--- src/rtl/jk_bank_sequencer.sv ---
// Sequences an external bank of J-K flip-flops as a loadable up/down counter under command control.
// Accept-to-done: NOP 1 cycle, LOAD 2 cycles, UP/DOWN steps+1 cycles (1 cycle when steps==0).
// cmd_ready is high only in IDLE; a command offered while busy is not queued and must be held.
module jk_bank_sequencer #(
   parameter int WIDTH  = 4,
   parameter int STEP_W = 8
) (
   input  logic              clk,
   input  logic              clr,
   input  logic              cmd_valid,
   output logic              cmd_ready,
   input  logic [1:0]        cmd_op,
   input  logic [WIDTH-1:0]  cmd_data,
   input  logic [STEP_W-1:0] cmd_steps,
   input  logic [WIDTH-1:0]  q_in,
   output logic [WIDTH-1:0]  j,
   output logic [WIDTH-1:0]  k,
   output logic              busy,
   output logic              done,
   output logic              wrap
);

   localparam logic [1:0] OP_NOP  = 2'b00;
   localparam logic [1:0] OP_LOAD = 2'b01;
   localparam logic [1:0] OP_UP   = 2'b10;
   localparam logic [1:0] OP_DOWN = 2'b11;

   typedef enum logic [1:0] {
      S_IDLE,
      S_LOAD,
      S_COUNT,
      S_DONE
   } state_t;

   // Command fields held for the whole operation.
   typedef struct packed {
      logic [1:0]       op;
      logic [WIDTH-1:0] data;
   } cmd_t;

   state_t            state;
   cmd_t              cmd_q;
   logic [STEP_W-1:0] remaining;
   logic              accept;
   logic              count_up;
   logic              count_down;
   logic              wrap_now;
   logic [WIDTH-1:0]  toggle;

   assign accept     = cmd_valid && (state == S_IDLE);
   assign count_up   = (cmd_q.op == OP_UP);
   assign count_down = (cmd_q.op == OP_DOWN);

   // The bank rolls over on this edge when every bit toggles: all ones going up, all zeros going down.
   assign wrap_now   = (count_up && (&q_in)) || (count_down && ~(|q_in));

   // Ripple enable chain: a bit toggles when every lower bit is at its carry (up) or borrow (down) value.
   always_comb begin
      toggle    = '0;
      toggle[0] = 1'b1;
      for (int i = 1; i < WIDTH; i++) begin
         toggle[i] = toggle[i-1] & (count_up ? q_in[i-1] : ~q_in[i-1]);
      end
   end

   // Bank drive: load pattern in LOAD, toggle chain in COUNT, hold (J=K=0) everywhere else.
   always_comb begin
      j = '0;
      k = '0;
      unique case (state)
         S_LOAD: begin
            j = cmd_q.data;
            k = ~cmd_q.data;
         end
         S_COUNT: begin
            j = toggle;
            k = toggle;
         end
         default: begin
            j = '0;
            k = '0;
         end
      endcase
   end

   assign cmd_ready = (state == S_IDLE);
   assign busy      = (state != S_IDLE);

   // Control FSM with registered done/wrap pulses; clr shares the bank's asynchronous clear.
   always_ff @(posedge clk or posedge clr) begin
      if (clr) begin
         state     <= S_IDLE;
         cmd_q     <= '0;
         remaining <= '0;
         done      <= 1'b0;
         wrap      <= 1'b0;
      end else begin
         done <= 1'b0;
         wrap <= 1'b0;
         unique case (state)
            S_IDLE: begin
               if (accept) begin
                  cmd_q.op   <= cmd_op;
                  cmd_q.data <= cmd_data;
                  remaining  <= cmd_steps;
                  unique case (cmd_op)
                     OP_NOP: begin
                        state <= S_DONE;
                        done  <= 1'b1;
                     end
                     OP_LOAD: begin
                        state <= S_LOAD;
                     end
                     default: begin
                        // Zero-length count completes immediately without touching the bank.
                        if (cmd_steps == '0) begin
                           state <= S_DONE;
                           done  <= 1'b1;
                        end else begin
                           state <= S_COUNT;
                        end
                     end
                  endcase
               end
            end
            S_LOAD: begin
               state <= S_DONE;
               done  <= 1'b1;
            end
            S_COUNT: begin
               // remaining is at least 1 here, so the decrement never underflows.
               remaining <= remaining - STEP_W'(1);
               wrap      <= wrap_now;
               if (remaining == STEP_W'(1)) begin
                  state <= S_DONE;
                  done  <= 1'b1;
               end
            end
            default: begin
               state <= S_IDLE;
            end
         endcase
      end
   end

endmodule
--- config.mk ---
export PLATFORM = ihp-sg13g2
export DESIGN_NAME = jk_bank_sequencer
export DESIGN_NICKNAME = d
export VERILOG_FILES = /design/src/rtl/jk_bank_sequencer.sv
export SDC_FILE = /design/constraint.sdc
export NUM_CORES = 1
export LEC_CHECK = 0
export BUFFER_PORTS_ARGS = -buffer_cell sg13g2_buf_4
export CAP_MARGIN = 20
export CORE_AREA = 18 18 100 111
export CTS_CLUSTER_SIZE = 4
export DETAILED_ROUTE_END_ITERATION = 8
export DIE_AREA = 0 0 118 129
export PLACE_DENSITY_LB_ADDON = 0.05
export SLEW_MARGIN = 40
export SYNTH_ARGS = -nofsm -noshare
export SYNTH_HDL_FRONTEND = slang
export SYNTH_SLANG_ARGS = --single-unit
--- constraint.sdc ---
create_clock -name clk -period 2.15 [get_ports clk]
set_input_delay 0 -clock clk [delete_from_list [all_inputs] [get_ports clk]]
set_output_delay 0 -clock clk [all_outputs]
set_load 0.005 [all_outputs]
==> metrics, run 1 <==
first-pass iteration count of the detailed router=4; total standard cell area after synthesis=2130 sq um; Final period util=56.4%; leakage dissipation=302 nW; Synth area leaders=dfrbpq_1 41%, o21ai_1 7.7%, mux2_1 5.1%; clock tree from TritonCTS=done; sequential share of the synthesized area=41.3%; CTS H-tree depth=2; synthesized netlist net count=162; clock latency reported for the late side of the worst-skew pair=0.19 ns; total of hold buffers inserted after clock tree synthesis=4; mean number of vias per cell=5.67; sinks on the clock net=18; # port buffers=32; area fraction of the dominant cell type after synthesis=41.3%; count of nets left with antenna violations after detail routing=0; Yosys warnings=1; Main synth FF type=dfrbpq_1; Worst Max-Slew Pin Slew=0.277 ns; launch instance of the worst register-to-register path=state[0]; Max stage delay on crit path=0.21 ns; number of instances in the synthesized netlist=141; cell depth of the worst flop-to-flop path=7; Longest Clk Path Bufs=2; max-capacitance violation count=0; pins over their fanout limit=0; number of buffers inserted by post-CTS setup repair=0; Setup Total Neg Slack=0 ns; final setup fails=0; number of tap instances=0; Core Footprint=7400 sq um; final hold violation count=0; CTS Buf Count=5; unrepaired setup endpoints after global routing=no; Final Max Tran Viols=0; Critical Path Sink Type=register; global route total overflow=0; Worst Path Arrival=1.28 ns; number of global-route vias before repair=1120; IR drop worst, VDD=0.00220 V; number of flip-flops and latches in the synthesized netlist=18; number of diodes added for antenna fixing=0; Slowest cell on crit path=dfrbpq_1; Die Height=129 um; Placement Rows=24; Die Outline Area=15200 sq um; Hold/Removal Path Class=input port to register; least setup slack across all paths after layout=0.938 ns; status=finished clean; dpl ws=0.934 ns; detailed-route DRC error count=0; post-synthesis cell type count=29; type of the worst setup path=register to register; top cell type by total area after synthesis=dfrbpq_1; layout-stage area growth over the synthesis result=29.3%; required time at the endpoint of the critical path=2.22 ns; Routed WL=4.74 mm; startpoint types=register; die width=118 um; Total Nets Final=211; crit path max fanout=7; buffer type at the clock tree root=buf_4; Avg Inst Size Synth=15.1 sq um; Rel. slew slack=88.9%; Max Clk Rate=825 MHz; global-route wire length before repair=7.39 mm; layout cell share with drive strength beyond 1=22.6%; Initial DRC Count=58; wire per inst=24.9 um; maximum number of pins on one net before global-route repair=9; Critical Path Most Common Cell=buf_1; worst hold path cell count=2; post-cts resize count=0; worst reg2reg setup slack=0.94 ns; overall via count from detail_route=1077; power density over cell area=536 nW/um^2; gr usage total=4.57%; clock edge transition at the registers on the reported setup and hold paths=0.04 ns; min cycle time layout=1.21 ns; endpoint of the worst hold-timing path=cmd_q[2]; final weighted congestion in routability-driven placement=0.492; startpoint of the most critical hold path=cmd_data[2]; worst r2r dst=cmd_q[2]; I/O pin count=33; Initial Utilization=28.8%; most frequent cells after synthesis=18 x dfrbpq_1, 18 x o21ai_1, 11 x inv_1, 10 x nor3_1, 9 x nor2_1; number of antenna violations at the first check in global routing=0; CP cell instances=buf_1 -> buf_1 -> or2_2 -> inv_4 -> nand2_2 -> buf_1 -> mux2_1; DP Wirelength=3.88 mm; clock skew after layout=0.00600 ns
-- cell usage in the layout, fill, tap and decap left out, drive strengths merged --
cell	n
nor2b	4
a21oi	8
buf	47
or2	2
nor4	2
and2	3
nor2	9
inv	14
o21ai	18
nand2b	6
or3	1
nand2	9
a21o	5
nand4	4
a22oi	4
a221oi	3
nand3	2
mux2	6
xnor2	1
nor3	10
dfrbpq	18
and3	4
nand3b	4
dlygate4sd3	6
-- registers in the layout (all words and copies together), names as in the netlist --
signal / cells
cmd_q: 6
done: 1
remaining: 8
state: 2
wrap: 1
-- final cells by class --
type,count,area (sq um)
repair buffers,48,635
fillers,502,4640
clock buffers,5,72.6
flip-flops and latches,18,882
clock inverters,2,10.9
multi-input cells,105,1090
inverters,12,70.8
-- routing by layer --
| layer | part of all wire [%] | track usage [%] | wire (um) | up-vias |
|---|---|---|---|---|
| Metal1 | - | - | - | 609 |
| Metal2 | 59 | 12.5 | 2780 | 466 |
| Metal3 | 41 | 6.65 | 1950 | 2 |
| Metal4 | 0.19 | 0 | 9 | 0 |
| Metal5 | 0 | 0 | 0 | - |
-- cell families (layout without fill, tap and decap cells) --
group                  count (synthesis)  after routing  synth area share [%]
AO/OA/AOI/OAI                         38             38                  18.1
XOR/XNOR                               1              1                 0.680
buffers and inverters                 18             67                  7.65
flip-flops                            18             18                  41.3
multiplexers                           6              6                  5.10
AND/OR/NAND/NOR                       60             60                  27.1
-- per-stage QoR --
step / area [sq um] / cells / util, % / hold WS [ns] / total power [mW]
final: 2760 / 190 / 37.3 / 0.00937 / 1.48
after floorplan: 2130 / 141 / - / 0.106 / 1.12
after detailed placement: 2580 / 177 / 34.8 / 0.196 / 1.32
after CTS: 2730 / 188 / 36.8 / 0.000723 / 1.50
after global routing: 2760 / 190 / 37.3 / 0.00163 / 1.58
after global placement: 2580 / 177 / 34.8 / 0.195 / 1.32
-- worst max-delay path: cells and delay by family, from the launching register on --
kind | cells | cell delay [ns]
DFF | 1 | 0.21
and+or+nand+nor | 2 | 0.17
buffers and inverters | 4 | 0.51
muxes | 1 | 0.20
-- report_power, final --
| part | switching, mW | internal (mW) |
|---|---|---|
| combinational | 0.266 | 0.300 |
| clock | 0.0793 | 0.0882 |
| sequential | 0.0874 | 0.658 |
| total | 0.433 | 1.05 |
-- worst max-delay path by stage --
stage / start / endpoint
floorplan: remaining[0] / remaining[6]
global placement: state[0] / cmd_q[0]
detailed placement: state[0] / cmd_q[1]
CTS: state[0] / cmd_q[1]
global route: state[1] / j[3]
finish: state[0] / cmd_q[2]
(Power assumes the default switching activity.)
==> run 2: changes to the inputs <==
Settings changed: ABC_AREA set to 1, CORE_AREA 18 18 100 111 to 18 18 97 108, DIE_AREA 0 0 118 129 to 0 0 115 126.
Clock period 2.15 ns to 1.1 ns, I/O delays scaled along.
==> metrics, run 2 <==
status=finished clean; multiplexer area fraction after synthesis=0% (-5.1 points); Avg Inst Size Synth=13.1 sq um (-14%); global-route wire length before repair=7.15 mm (-3.3%); clock skew after layout=0.00178 ns (-0.00423 ns); finished layout cell area=2740 sq um (-0.72%); sum of internal, switching and leakage power=3.10 mW (+110%); xor/xnor share of the synthesized area=1.45% (+0.77 points); clock latency reported for the late side of the worst-skew pair=0.18 ns (about the same); share of synthesized cell area in and, or, nand and nor gates=29.9% (+2.8 points); endpoint of the worst hold-timing path=cmd_q[4]; IR drop worst, VDD=0.00578 V (+160%); number of diodes added for antenna fixing=0 (unchanged); Worst Max-Slew Pin Slew=0.265 ns (-0.0124 ns); final hold violation count=0 (unchanged); top cell type by total area after synthesis=dfrbpq_1; # port buffers=32 (unchanged); Final Max Tran Viols=0 (unchanged); CTS H-tree depth=2 (unchanged); sinks on the clock net=18 (unchanged); startpoint of the most critical hold path=cmd_op[0]; final cell utilization of the core=40.0% (+2.8 points); wire per inst=21.6 um (-13%); leakage dissipation=270 nW (-11%); final weighted congestion in routability-driven placement=0.476 (-3.3%); most common cell after layout, fill and taps aside=buf_4; detailed-route DRC error count=0 (unchanged); Initial DRC Count=63 (+8.6%); maximum number of pins on one net before global-route repair=9 (unchanged); Die Outline Area=14500 sq um (-4.8%); most frequent cells after synthesis=25 x o21ai_1, 24 x nand2_1, 22 x nor2_1, 18 x dfrbpq_1, 18 x inv_1; Metal4 routed wirelength=18 um (+100%); dpl cells=192 (+8.5%); launch instance of the worst register-to-register path=state[1]; Longest Clk Path Bufs=2 (unchanged); cell depth of the worst flop-to-flop path=6 (-1); Hold/Removal Path Class=input port to register; number of instances in the synthesized netlist=153 (+8.5%); min cycle time layout=0.999 ns; worst r2r dst=cmd_q[0]; Worst Path Arrival=1.00 ns (-0.28 ns); Total Nets Final=233 (+10%); Critical Path Sink Type=primary output; most frequent cells in the layout=37 x buf_4, 25 x o21ai_1, 24 x nand2_1; gr usage total=4.58% (+0.011 points); Initial Utilization=29.2% (+0.42 points); mean number of vias per cell=5.28 (-6.8%); clock tree from TritonCTS=done; Yosys warnings=1 (unchanged); die width=115 um (-2.5%); I/O pin count=33 (unchanged); Core Footprint=6840 sq um (-7.5%); DP Wirelength=3.72 mm (-4.0%); crit path max fanout=5 (-2); worst reg2reg setup slack=0.16 ns (-0.78 ns); sequential share of the synthesized area=44.1% (+2.7 points); Rel. slew slack=89.4% (+0.50 points); count of fill cells added during filler insertion=456 (-9.2%); layout-stage area growth over the synthesis result=36.9%; total cell area at the placement stage=2500 sq um (-3.0%); number of tap instances=0 (unchanged); power density over cell area=1130 nW/um^2 (+110%); Synth area leaders=dfrbpq_1 44%, o21ai_1 11%, nand2_1 8.7%; Placement Rows=23 (-4.2%); final setup fails=0 (unchanged); total standard cell area after synthesis=2000 sq um (-6.2%); biggest regs=remaining: 8 flops, cmd_q: 6 flops, state: 2 flops; first-pass iteration count of the detailed router=4 (unchanged); buffer type at the clock tree root=buf_4; number of flip-flops and latches in the synthesized netlist=18 (unchanged); number of antenna violations at the first check in global routing=0 (unchanged); max-capacitance violation count=0 (unchanged); synthesized netlist net count=174 (+7.4%); clock edge transition at the registers on the reported setup and hold paths=0.04 ns (about the same); top-count cell post-synth=o21ai_1; overall via count from detail_route=1120 (+4.0%); final standard cell count with taps included and fillers excluded=212 (+12%); largest family of logic cells by synthesized area=simple AND/OR/NAND/NOR gates; Max Clk Rate=1000 MHz; Final period util=90.8%; post-synthesis cell type count=19 (-34%); fraction of the mapped netlist area in compound gates=16.8% (-1.3 points); type of the worst setup path=register to primary output; Metal2 Routed Length=2.65 mm (-4.6%); number of global-route vias before repair=1161 (+3.7%); number of flip-flops in the largest register=8 (unchanged); CTS Buf Count=5 (unchanged); count of nets left with antenna violations after detail routing=0 (unchanged); pins over their fanout limit=0 (unchanged); global route total overflow=0 (unchanged); required time at the endpoint of the critical path=1.10 ns (-1.12 ns); startpoint of the worst setup timing path=cmd_q[5]; area fraction of the dominant cell type after synthesis=44.1% (+2.7 points); layout cell share with drive strength beyond 1=25.0% (+2.4 points); Metal3 Wirelength=1.91 mm (-2.2%); Biggest register=remaining; worst hold path cell count=3 (+1); Main synth FF type=dfrbpq_1; Die Height=126 um (-2.3%); Routed WL=4.58 mm (-3.4%); startpoint types=register
run 2: stage by stage:
stage          worst slack, ns  hold WS, ns   TNS, ns
6_report                 0.101      0.00403         0
5_1_grt               -0.00832      0.00916  -0.00832
4_1_cts                 0.0110     0.000249         0
3_5_place_dp             0.124        0.170         0
3_3_place_gp             0.134        0.166         0
2_1_floorplan            0.294       0.0994         0
run 2: cell type report:
type	instances	area, sq um	area share [%]
Clock buffer	5	72.6	2.65
Clock inverter	2	10.9	0.397
Inverter	21	125	4.57
Multi-Input combinational cell	112	974	35.6
Sequential cell	18	884	32.3
Timing Repair Buffer	54	673	24.6
run 2: kinds of logic after synthesis:
kind of cell / Yosys count
DFF: 18
AOI/OAI and AO/OA: 37
xor gates and xnor gates: 2
buffers and inverters: 23
and+or+nand+nor: 73
run 2: worst max-delay path by stage:
stage	endpoint	depth (start not counted)
2_1_floorplan	remaining[5]	5
3_3_place_gp	cmd_q[2]	6
3_5_place_dp	cmd_q[0]	6
4_1_cts	j[3]	6
5_1_grt	j[2]	8
6_report	j[2]	8
run 2: what timing repair did:
| item | CTS | global route |
|---|---|---|
| setup buffers | 0 | 8 |
| hold buffers | 5 | 0 |
| hold endpoints to repair | 5 | 0 |
| endpoints found under the setup margin | 0 | 5 |
| resized for setup | 0 | 5 |
run 2: routing by layer:
| layer | track usage (%) | up-vias | part of all wire, % |
|---|---|---|---|
| Metal1 | - | 628 | - |
| Metal4 | 0 | 0 | 0.39 |
| Metal3 | 7.15 | 6 | 42 |
| Metal2 | 11.6 | 486 | 58 |
| Metal5 | 0 | - | 0 |
run 2: report_power, final:
group	switching (mW)	internal (mW)	total, mW
registers	0.148	1.32	1.46
logic	0.680	0.624	1.30
clock network	0.156	0.172	0.328
total	0.983	2.11	3.10
run 2: worst max-delay path: stages, from the launching register on:
cell and delay (ns):
dfrbpq_1 0.19, inv_1 0.06, nor2_2 0.12, a21oi_2 0.08, o21ai_1 0.06, buf_1 0.10
buf_1 0.07, o21ai_1 0.05, buf_4 0.09
